[src/rtl/aes_mode_ctrl_if.sv]
// Stream, configuration and AES-core handshake bundle for aes_mode_ctrl.
// The slave modport is the controller's view; master is the surrounding system.
interface aes_mode_ctrl_if;
   logic         cfg_load;
   logic [127:0] cfg_key;
   logic [127:0] cfg_iv;
   logic [1:0]   cfg_mode;
   logic         cfg_dir;
   logic         s_valid;
   logic         s_ready;
   logic [127:0] s_data;
   logic         m_valid;
   logic         m_ready;
   logic [127:0] m_data;
   logic         core_en;
   logic [127:0] core_key;
   logic         core_slt;
   logic         core_data_in_valid;
   logic [127:0] core_data_in;
   logic         core_rk_ready;
   logic         core_data_out_valid;
   logic [127:0] core_data_out;
   logic         busy;
   logic         err;

   modport slave (
      input  cfg_load, cfg_key, cfg_iv, cfg_mode, cfg_dir, s_valid, s_data, m_ready,
             core_rk_ready, core_data_out_valid, core_data_out,
      output s_ready, m_valid, m_data, core_en, core_key, core_slt, core_data_in_valid,
             core_data_in, busy, err
   );

   modport master (
      output cfg_load, cfg_key, cfg_iv, cfg_mode, cfg_dir, s_valid, s_data, m_ready,
             core_rk_ready, core_data_out_valid, core_data_out,
      input  s_ready, m_valid, m_data, core_en, core_key, core_slt, core_data_in_valid,
             core_data_in, busy, err
   );
endinterface

[src/rtl/aes_mode_ctrl.sv]
// ECB/CBC/CTR mode controller around a single AES128 core: input block FIFO,
// chaining register, key-expansion sequencing and timeout supervision.
module aes_mode_ctrl #(
   parameter int unsigned FIFO_DEPTH = 4,
   parameter int unsigned CTR_W      = 32,
   parameter int unsigned TIMEOUT    = 255
) (
   input logic            clk,
   input logic            rstn,
   aes_mode_ctrl_if.slave bus
);

   localparam int unsigned AW = $clog2(FIFO_DEPTH);
   localparam int unsigned TW = $clog2(TIMEOUT + 1);
   localparam logic [1:0] ModeEcb  = 2'b00;
   localparam logic [1:0] ModeCbc  = 2'b01;
   localparam logic [1:0] ModeCtr  = 2'b10;
   localparam logic [1:0] ModeRsvd = 2'b11;

   typedef enum logic [2:0] {StIdle, StKeyx, StReady, StIssue, StWait, StOut} state_e;

   state_e         state_q, state_d;
   logic [127:0]   key_q, key_d, chain_q, chain_d, din_q, din_d;
   logic [127:0]   blk_q, blk_d, mdata_q, mdata_d;
   logic [1:0]     mode_q, mode_d;
   logic           dir_q, dir_d, err_q, err_d;
   logic [TW-1:0]  tmo_q, tmo_d;
   logic           tmo_hit;

   logic [127:0]   fifo_mem [FIFO_DEPTH];
   logic [AW-1:0]  wr_ptr_q, wr_ptr_d, rd_ptr_q, rd_ptr_d, wr_addr;
   logic [AW:0]    count_q, count_d;
   logic           s_ready_q, push, pop, flush, empty, cfg_ok, cfg_take;
   logic [127:0]   head;

   assign empty    = (count_q == '0);
   assign head     = fifo_mem[rd_ptr_q];
   assign push     = bus.s_valid && s_ready_q;
   assign wr_addr  = flush ? '0 : wr_ptr_q;
   assign cfg_ok   = (state_q == StIdle || state_q == StReady) && empty;
   assign cfg_take = bus.cfg_load && cfg_ok;
   assign tmo_hit  = (tmo_q == TW'(TIMEOUT - 1));

   always_comb begin
      wr_ptr_d = wr_ptr_q;
      rd_ptr_d = rd_ptr_q;
      count_d  = count_q;
      if (flush) begin
         wr_ptr_d = '0;
         rd_ptr_d = '0;
         count_d  = '0;
      end else if (pop) begin
         rd_ptr_d = rd_ptr_q + AW'(1);
         count_d  = count_q - (AW + 1)'(1);
      end
      if (push) begin
         wr_ptr_d = wr_ptr_d + AW'(1);
         count_d  = count_d + (AW + 1)'(1);
      end
   end

   always_ff @(posedge clk) begin
      if (push) fifo_mem[wr_addr] <= bus.s_data;
   end

   always_comb begin
      state_d = state_q;
      key_d   = key_q;
      mode_d  = mode_q;
      dir_d   = dir_q;
      chain_d = chain_q;
      din_d   = din_q;
      blk_d   = blk_q;
      mdata_d = mdata_q;
      err_d   = err_q;
      tmo_d   = '0;
      pop     = 1'b0;
      flush   = 1'b0;
      if (bus.cfg_load && !cfg_ok) err_d = 1'b1;
      case (state_q)
         StIdle, StReady: begin
            if (cfg_take) begin
               if (bus.cfg_mode == ModeRsvd) begin
                  err_d   = 1'b1;
                  state_d = StIdle;
               end else begin
                  err_d   = 1'b0;
                  key_d   = bus.cfg_key;
                  mode_d  = bus.cfg_mode;
                  dir_d   = bus.cfg_dir;
                  chain_d = bus.cfg_iv;
                  state_d = StKeyx;
               end
            end else if (state_q == StReady && !empty) begin
               // Core input is prepared here so it is already stable during ISSUE.
               unique case (mode_q)
                  ModeCbc: din_d = dir_q ? head : (head ^ chain_q);
                  ModeCtr: din_d = chain_q;
                  default: din_d = head;
               endcase
               state_d = StIssue;
            end
         end
         StKeyx: begin
            if (bus.core_rk_ready) begin
               state_d = StReady;
            end else if (tmo_hit) begin
               err_d   = 1'b1;
               flush   = 1'b1;
               state_d = StIdle;
            end else begin
               tmo_d = tmo_q + TW'(1);
            end
         end
         StIssue: begin
            pop   = 1'b1;
            blk_d = head;
            if (mode_q == ModeCtr) chain_d[CTR_W-1:0] = chain_q[CTR_W-1:0] + CTR_W'(1);
            state_d = StWait;
         end
         StWait: begin
            if (bus.core_data_out_valid) begin
               unique case (mode_q)
                  ModeCbc: begin
                     // Decrypt chains off the previous ciphertext held in blk_q since ISSUE.
                     mdata_d = dir_q ? (bus.core_data_out ^ chain_q) : bus.core_data_out;
                     chain_d = dir_q ? blk_q : bus.core_data_out;
                  end
                  ModeCtr: mdata_d = bus.core_data_out ^ blk_q;
                  ModeEcb: mdata_d = bus.core_data_out;
                  default: mdata_d = bus.core_data_out;
               endcase
               state_d = StOut;
            end else if (tmo_hit) begin
               err_d   = 1'b1;
               flush   = 1'b1;
               state_d = StIdle;
            end else begin
               tmo_d = tmo_q + TW'(1);
            end
         end
         StOut: begin
            if (bus.m_ready) state_d = StReady;
         end
         default: state_d = StIdle;
      endcase
   end

   always_ff @(posedge clk or negedge rstn) begin
      if (!rstn) begin
         state_q   <= StIdle;
         key_q     <= '0;
         mode_q    <= ModeEcb;
         dir_q     <= 1'b0;
         chain_q   <= '0;
         din_q     <= '0;
         blk_q     <= '0;
         mdata_q   <= '0;
         err_q     <= 1'b0;
         tmo_q     <= '0;
         wr_ptr_q  <= '0;
         rd_ptr_q  <= '0;
         count_q   <= '0;
         s_ready_q <= 1'b0;
      end else begin
         state_q   <= state_d;
         key_q     <= key_d;
         mode_q    <= mode_d;
         dir_q     <= dir_d;
         chain_q   <= chain_d;
         din_q     <= din_d;
         blk_q     <= blk_d;
         mdata_q   <= mdata_d;
         err_q     <= err_d;
         tmo_q     <= tmo_d;
         wr_ptr_q  <= wr_ptr_d;
         rd_ptr_q  <= rd_ptr_d;
         count_q   <= count_d;
         // Registered so the port reads 0 while in reset; it tracks !full afterwards.
         s_ready_q <= (count_d != (AW + 1)'(FIFO_DEPTH));
      end
   end

   assign bus.s_ready            = s_ready_q;
   assign bus.m_valid            = (state_q == StOut);
   assign bus.m_data             = mdata_q;
   assign bus.core_en            = (state_q == StKeyx);
   assign bus.core_key           = key_q;
   assign bus.core_slt           = (mode_q == ModeCtr) ? 1'b0 : dir_q;
   assign bus.core_data_in_valid = (state_q == StIssue);
   assign bus.core_data_in       = din_q;
   assign bus.busy               = !(state_q == StIdle || state_q == StReady) || !empty;
   assign bus.err                = err_q;

endmodule

[src/flat_wrapper.sv]
// flat-port wrapper written by rule: the top's interface ports become plain ports
module aes_mode_ctrl_flat 
#(
   parameter int unsigned FIFO_DEPTH = 4,
   parameter int unsigned CTR_W      = 32,
   parameter int unsigned TIMEOUT    = 255
)
  (clk, rstn, bus_cfg_load, bus_cfg_key, bus_cfg_iv, bus_cfg_mode, bus_cfg_dir, bus_s_valid, bus_s_data, bus_m_ready, bus_core_rk_ready, bus_core_data_out_valid, bus_core_data_out, bus_s_ready, bus_m_valid, bus_m_data, bus_core_en, bus_core_key, bus_core_slt, bus_core_data_in_valid, bus_core_data_in, bus_busy, bus_err);
  aes_mode_ctrl_if bus_i ();
  input logic clk;
  input logic rstn;
  input wire logic [$bits(bus_i.cfg_load)-1:0] bus_cfg_load;
  input wire logic [$bits(bus_i.cfg_key)-1:0] bus_cfg_key;
  input wire logic [$bits(bus_i.cfg_iv)-1:0] bus_cfg_iv;
  input wire logic [$bits(bus_i.cfg_mode)-1:0] bus_cfg_mode;
  input wire logic [$bits(bus_i.cfg_dir)-1:0] bus_cfg_dir;
  input wire logic [$bits(bus_i.s_valid)-1:0] bus_s_valid;
  input wire logic [$bits(bus_i.s_data)-1:0] bus_s_data;
  input wire logic [$bits(bus_i.m_ready)-1:0] bus_m_ready;
  input wire logic [$bits(bus_i.core_rk_ready)-1:0] bus_core_rk_ready;
  input wire logic [$bits(bus_i.core_data_out_valid)-1:0] bus_core_data_out_valid;
  input wire logic [$bits(bus_i.core_data_out)-1:0] bus_core_data_out;
  output wire logic [$bits(bus_i.s_ready)-1:0] bus_s_ready;
  output wire logic [$bits(bus_i.m_valid)-1:0] bus_m_valid;
  output wire logic [$bits(bus_i.m_data)-1:0] bus_m_data;
  output wire logic [$bits(bus_i.core_en)-1:0] bus_core_en;
  output wire logic [$bits(bus_i.core_key)-1:0] bus_core_key;
  output wire logic [$bits(bus_i.core_slt)-1:0] bus_core_slt;
  output wire logic [$bits(bus_i.core_data_in_valid)-1:0] bus_core_data_in_valid;
  output wire logic [$bits(bus_i.core_data_in)-1:0] bus_core_data_in;
  output wire logic [$bits(bus_i.busy)-1:0] bus_busy;
  output wire logic [$bits(bus_i.err)-1:0] bus_err;
  assign bus_i.cfg_load = bus_cfg_load;
  assign bus_i.cfg_key = bus_cfg_key;
  assign bus_i.cfg_iv = bus_cfg_iv;
  assign bus_i.cfg_mode = bus_cfg_mode;
  assign bus_i.cfg_dir = bus_cfg_dir;
  assign bus_i.s_valid = bus_s_valid;
  assign bus_i.s_data = bus_s_data;
  assign bus_i.m_ready = bus_m_ready;
  assign bus_i.core_rk_ready = bus_core_rk_ready;
  assign bus_i.core_data_out_valid = bus_core_data_out_valid;
  assign bus_i.core_data_out = bus_core_data_out;
  assign bus_s_ready = bus_i.s_ready;
  assign bus_m_valid = bus_i.m_valid;
  assign bus_m_data = bus_i.m_data;
  assign bus_core_en = bus_i.core_en;
  assign bus_core_key = bus_i.core_key;
  assign bus_core_slt = bus_i.core_slt;
  assign bus_core_data_in_valid = bus_i.core_data_in_valid;
  assign bus_core_data_in = bus_i.core_data_in;
  assign bus_busy = bus_i.busy;
  assign bus_err = bus_i.err;
  aes_mode_ctrl #(.FIFO_DEPTH(FIFO_DEPTH), .CTR_W(CTR_W), .TIMEOUT(TIMEOUT)) u_core (.clk(clk), .rstn(rstn), .bus(bus_i));
endmodule
[config.mk]
export PLATFORM = ihp-sg13g2
export DESIGN_NAME = aes_mode_ctrl_flat
export DESIGN_NICKNAME = d
export VERILOG_FILES = /design/src/rtl/aes_mode_ctrl_if.sv /design/src/rtl/aes_mode_ctrl.sv /design/src/flat_wrapper.sv
export SDC_FILE = /design/constraint.sdc
export NUM_CORES = 2
export LEC_CHECK = 0
export BUFFER_PORTS_ARGS = -buffer_cell sg13g2_buf_2
export CAP_MARGIN = 40
export CELL_PAD_IN_SITES_DETAIL_PLACEMENT = 1
export CELL_PAD_IN_SITES_GLOBAL_PLACEMENT = 1
export CORE_UTILIZATION = 30
export CTS_BUF_LIST = sg13g2_buf_8
export DETAILED_ROUTE_END_ITERATION = 8
export GPL_ROUTABILITY_DRIVEN = 0
export HOLD_SLACK_MARGIN = 0.08
export PLACE_DENSITY = 0.52
export SYNTH_ARGS = -nofsm -noshare
export SYNTH_HDL_FRONTEND = slang
export SYNTH_SLANG_ARGS = --single-unit
[constraint.sdc]
create_clock -name clk -period 1.65 [get_ports clk]
set_input_delay 0.33 -clock clk [delete_from_list [all_inputs] [get_ports clk]]
set_output_delay 0.33 -clock clk [all_outputs]
set_load 0.01 [all_outputs]
Word level (Yosys, flattened, before mapping)
Memories as Yosys holds them, arrays and structs flattened.
Index checks and enable logic that the tools add are counted.
Widths: inputs -> output; s select.
Storage, ports and cells
  bits in writable memories: 512
  input bits: 522
  flip-flop bits (word level): 663
  memories kept: 1
  logic and storage cells: 112
  bits in latches: 0
  ROM bits: 0
Memories
  u_core.fifo_mem: depth 4, width 128, read ports 1, clocked after memory_dff 0, wr ports 1, RTL line aes_mode_ctrl.sv:30  | logic [127:0] fifo_mem [FIFO_DEPTH];
Cells by class
  bitwise gates (word level): 5
  shifts and indexed selects: 0
  multiplexer cells: 46
  add/subtract/negate cells: 6
  magnitude comparators: 0
  reduce and logical (&&, ||, !) cells: 22
  equality and inequality tests: 17
  multipliers: 0
  divide/modulo/power cells: 0
Operators by type and width (count)
  $mux 128: 7
  $pmux 128 s2: 2
  $xor 128x128->128: 3
  $pmux 96 s2: 1
  $pmux 32 s3: 1
  $add 32x1->32 const B: 1
  $mux 32: 1
  $mux 3: 9
  $mux 8: 3
  $pmux 8 s2: 1
  $pmux 3 s5: 1
  $mux 1: 14
  $add 8x1->8 const B: 1
  $eq 8x8->1 const B: 1
  $mux 2: 4
  $eq 3x2->1 const B: 2
  $eq 3x3->1 const B: 2
  $logic_not 3->1: 2
  $ne 2x1->1 const B: 3
  $ne 2x2->1 const B: 3
  $reduce_and 3->1: 2
  $reduce_and 6->1: 1
  $logic_and 1x1->1: 5
  $reduce_and 5->1: 1
  17 further kinds: 25

Logic depth before layout (Yosys ltp)
  depth in word-level cells: 9
  depth in mapped cells: 11
  mapped depth without buffers: 5

Worst setup path before layout
No wires, ideal clock.
  path type: reg-to-reg
  start: register u_core.tmo_q[1]
  end: memory u_core.fifo_mem[1][100]
  data required time: 1.528 ns
  library setup time: 0.122 ns
  slack: 0.225 ns
  data arrival time: 1.304 ns
  cell stages (with the launch flop): 11
  path through: dfrbpq_1 buf_8 and4_2 nand4_1 buf_4 nor3_2 or3_1 buf_8 buf_16 buf_8 mux2_1
Between the ends
  word-level cells in the longest chain between the ends: 5
Ends and longest elaborated chain
  start: declaration: RTL line aes_mode_ctrl.sv:27  | logic [TW-1:0] tmo_q, tmo_d;
  start signal: assignment: RTL line aes_mode_ctrl.sv:175  | tmo_q <= tmo_d;
  $eq 8x8->1 *: RTL line aes_mode_ctrl.sv:42  | assign tmo_hit = (tmo_q == TW'(TIMEOUT - 1));
  $mux 1 *: RTL line aes_mode_ctrl.sv:107, aes_mode_ctrl.sv:134
  $mux 1 (on tied branches): RTL line aes_mode_ctrl.sv:122, aes_mode_ctrl.sv:105
  $pmux 1 s2 *: RTL line aes_mode_ctrl.sv:80  | case (state_q)
  $mux 2 *: RTL line aes_mode_ctrl.sv:39  | assign wr_addr = flush ? '0 : wr_ptr_q;
  end: declaration: RTL line aes_mode_ctrl.sv:30
Mark *: on every way between the ends. The rest lies on a longest branch, timed or not.

Worst setup path in the final report
  start: input port bus_core_rk_ready
  end: memory u_core.fifo_mem[0][15]
Between the ends
  word-level cells in the longest chain between the ends: 3
Ends and longest elaborated chain
  start: declaration: RTL line flat_wrapper.sv:20  | input wire logic [$bits(bus_i.core_rk_ready)-1:0] bus_core_rk_ready;
  $mux 1: RTL line aes_mode_ctrl.sv:105  | if (bus.core_rk_ready) begin
  $pmux 1 s2: RTL line aes_mode_ctrl.sv:80
  $mux 2: RTL line aes_mode_ctrl.sv:39
No other way between the ends.

==> metrics.md <==
| Metric | Value |
|---|---|
| Row count | `about 150` |
| Critical path destination | `u_core.fifo_mem[0][15]$_DFFE_PP_` |
| Most common cell in the netlist | `dfrbpq_1` |
| Largest net degree at the start of global routing | `17` |
| Max-cap viol count | `0` |
| First-pass GRT wire length | `419000 µm` |
| Critical Path Start | `bus_core_rk_ready` |
| Max frequency | `0.629 GHz` |
| Area leader, netlist | `dfrbpq_1` |
| Mapped Area | `between 100000 and 150000 µm²` |
| Outcome | `finished, violations left` |
| Area growth from synthesis to layout | `29.9%` |
| Max_slew headroom | `82.4%` |
| Inst Count DP | `6411` |
| Cell Area, Placed | `118000 µm²` |
| CTS buffer count | `198` |
| R2R cell count | `7` |
| Synth Flop Type | `dfrbpq_1` |
| Fin. max-slew vios | `0` |
| Wire length on Metal2 | `147000 µm` |
| Vias in the first global route | `47920` |
| Syn. warnings | `1` |
| Worst-skew pair later-pin latency | `roughly 0.5 ns` |
| Chip width | `617 µm` |
| Commonest cells in the netlist | `1175 x dfrbpq_1, 804 x mux2_1, 598 x nand2_1` |
| Reg2reg end | `u_core.chain_q[19]$_DFFE_PN0P_` |
| Detailed Route WL | `between 200000 and 300000 µm` |
| Total Power | `between 100 and 150 mW` |
| Final core occ | `39.3%` |
| Vias per inst | `5.90` |
| Initial antenna violation count | `8` |
| DIE HEIGHT | `617 µm` |
| IO buf count | `912` |
| RSZ-0062 raised after global routing | `yes` |
| Mapped Avg Cell Area | `22.1 µm²` |
| Clock Sinks | `1175` |
| Nets | `7690` |
| R2r setup slk | `around 0.070 ns` |
| Routed Antenna Nets | `0` |
| IO Pins | `approximately 910` |
| Worst hold slack | `0.197 ns` |
| Synth cell types | `36` |
| Worst-Margin Slew | `0.441 ns` |
| Worst flop-to-flop path startpoint | `u_core.chain_q[5]$_DFFE_PN0P_` |
| Hpwl dp | `235000 µm` |
| Hold Crit Class | `in2reg` |
| Failing checks | `fanout limit` |
| Pwr dens | `934 nW/µm²` |
| Initial Utilization | `30.2%` |
| CP max FO | `8` |
| Die area | `381000 µm²` |
| Via count | `42433` |
| Worst Setup End Kind | `flip-flop` |
| Residual DRC count | `0` |
| Hold Fails Final Rpt | `0` |
| Mapped Cells | `4607` |
| CP Data Required Time | `about 2.0 ns` |
| CTS tree | `done` |
| GR Util All Layers | `~9.8%` |
| Post-Layout Inst Area | `132000 µm²` |
| Clock Tree Root | `buf_8` |
| Sequential share of the synthesized area | `56.6%` |
| Routed wl Metal4 | `2350 µm` |
| Top post-synthesis cells by area | `dfrbpq_1 57%, mux2_1 14%, mux4_1 4.8%` |
| Metal3 wire length | `~150000 µm` |
| Final period util | `between 90% and 100%` |
| Seq cells post-synth | `1175` |
| Layout Skew | `0.0215 ns` |
| GR Overflow Total | `0` |
| Yosys top cell area share | `56.6%` |
| Post-layout min period | `1.59 ns` |
| Critical path class | `in2reg` |
| Share of cells above drive strength 1 | `21.6%` |
| P_leak | `about 13000 nW` |
| Max-fanout violation count | `1` |
| CTS clk-pin slew, worst paths | `about 0.03 ns` |
| H-tree level count | `5` |
| Worst Setup Start Kind | `primary input` |
| Drt pass-1 iters | `5` |
| CTS Buffer Depth | `4` |
| Top Layer Used | `Metal5` |
| Peak VDD IR | `0.0372 V` |
| Final std cells w/o fill | `roughly 7200` |
| Fillers | `22068` |
| Critical Path AT | `1.97 ns` |
| Drt wl/cell | `around 41 µm` |
| Setup Viol. Count Final | `0` |
| 1st-iter DRT viols | `~1700` |
| Tap cells | `0` |
| Core region area | `336000 µm²` |
## cell usage in the layout (no fill, tap or decap), types with 138 or more instances in the layout
cell type      Yosys  layout
buf_8             39     340
dfrbpq_1        1175    1167
mux2_1           804     804
buf_2            157    1089
nor2_1           175     170
dlygate4sd3_1      0     516
tiehi              1     512
nand2_1          598     597
xor2_1           138     138
buf_1            137     428
a21oi_1          244     244
a22oi_1          146     146
o21ai_1          370     370
## flip-flops by register name (all words and copies together) (netlist names)
name / flops
u_core.wr_ptr_q: 2
u_core.bus.core_data_in: 128
u_core.count_q: 3
u_core.dir_q: 1
u_core.mode_q: 2
u_core.tmo_q: 8
u_core.rd_ptr_q: 2
u_core.bus.core_key: 128
u_core.blk_q: 128
u_core.bus.s_ready: 1
u_core.chain_q: 128
u_core.state_q: 3
u_core.fifo_mem: 512
u_core.bus.m_data: 128
u_core.bus.err: 1
## kinds of logic after synthesis
family                    synth area share (%)
DFF                                       56.6
and+or+nand+nor                           7.90
muxes                                     19.1
AOI/OAI and AO/OA                         7.40
buffers and inverters                     5.13
xor gates and xnor gates                  3.88
other                                  0.00713
## critical path, stage by stage
cell	delay [ns]
dlygate4sd3_1	0.35
buf_2	0.09
inv_1	0.06
a22oi_1	0.19
nor3_2	0.10
buf_8	0.10
o21ai_1	0.17
buf_2	0.18
buf_4	0.15
buf_16	0.09
mux2_1	0.15
## per-stage QoR
step | setup WS (ns) | setup TNS, ns
2_1_floorplan | 0.225 | 0
3_3_place_gp | -0.112 | -12.63
3_5_place_dp | -0.246 | -6.56
4_1_cts | -0.0193 | -0.0279
5_1_grt | -0.0627 | -0.221
6_report | 0.0597 | 0
## what timing repair did
action	CTS	global route
gates cloned	0	0
endpoints found under the hold margin	894	0
pin swaps	7	15
hold buffers	516	0
setup buffers	23	20
gates resized for setup	29	46
setup endpoints to repair	25	492
## routing by layer
metal / vias up / global-route usage, %
Metal1: 21918 / -
Metal2: 20192 / 21.7
Metal3: 317 / 17.7
Metal4: 6 / 0.0676
Metal5: - / 0
## report_power, final
group	internal, mW	switching (mW)
logic	22.2	20.6
registers	57.6	5.79
clock network	9.38	7.98
## how the worst min path moves through the flow
stage / from / endpoint / slack, ns / depth (start not counted)
2_1_floorplan: u_core.chain_q[100]$_DFFE_PN0P_ / u_core.chain_q[100]$_DFFE_PN0P_ / 0.27 / 2
5_1_grt: bus_cfg_iv[28] / u_core.chain_q[28]$_DFFE_PN0P_ / 0.09 / 4
3_5_place_dp: u_core.bus.m_data[86]$_DFFE_PN0P_ / u_core.bus.m_data[86]$_DFFE_PN0P_ / 0.28 / 2
6_report: bus_core_data_out[49] / u_core.bus.m_data[49]$_DFFE_PN0P_ / 0.20 / 3
3_3_place_gp: u_core.bus.m_data[75]$_DFFE_PN0P_ / u_core.bus.m_data[75]$_DFFE_PN0P_ / 0.27 / 2
4_1_cts: bus_cfg_iv[22] / u_core.chain_q[22]$_DFFE_PN0P_ / 0.08 / 4
## final cells by class
cell class | count | area (µm²) | area share (%)
inverters | 20 | 138 | 0.104
clock inverters | 11 | 70.8 | 0.0535
tie cells | 512 | 3720 | 2.81
multi-input cells | 3007 | 39100 | 29.5
diodes | 4 | 21.8 | 0.0165
clock buffers | 209 | 4930 | 3.73
flip-flops and latches | 1175 | 57600 | 43.5
repair buffers | 2254 | 26700 | 20.2
Power figures use the tool's default switching activity.
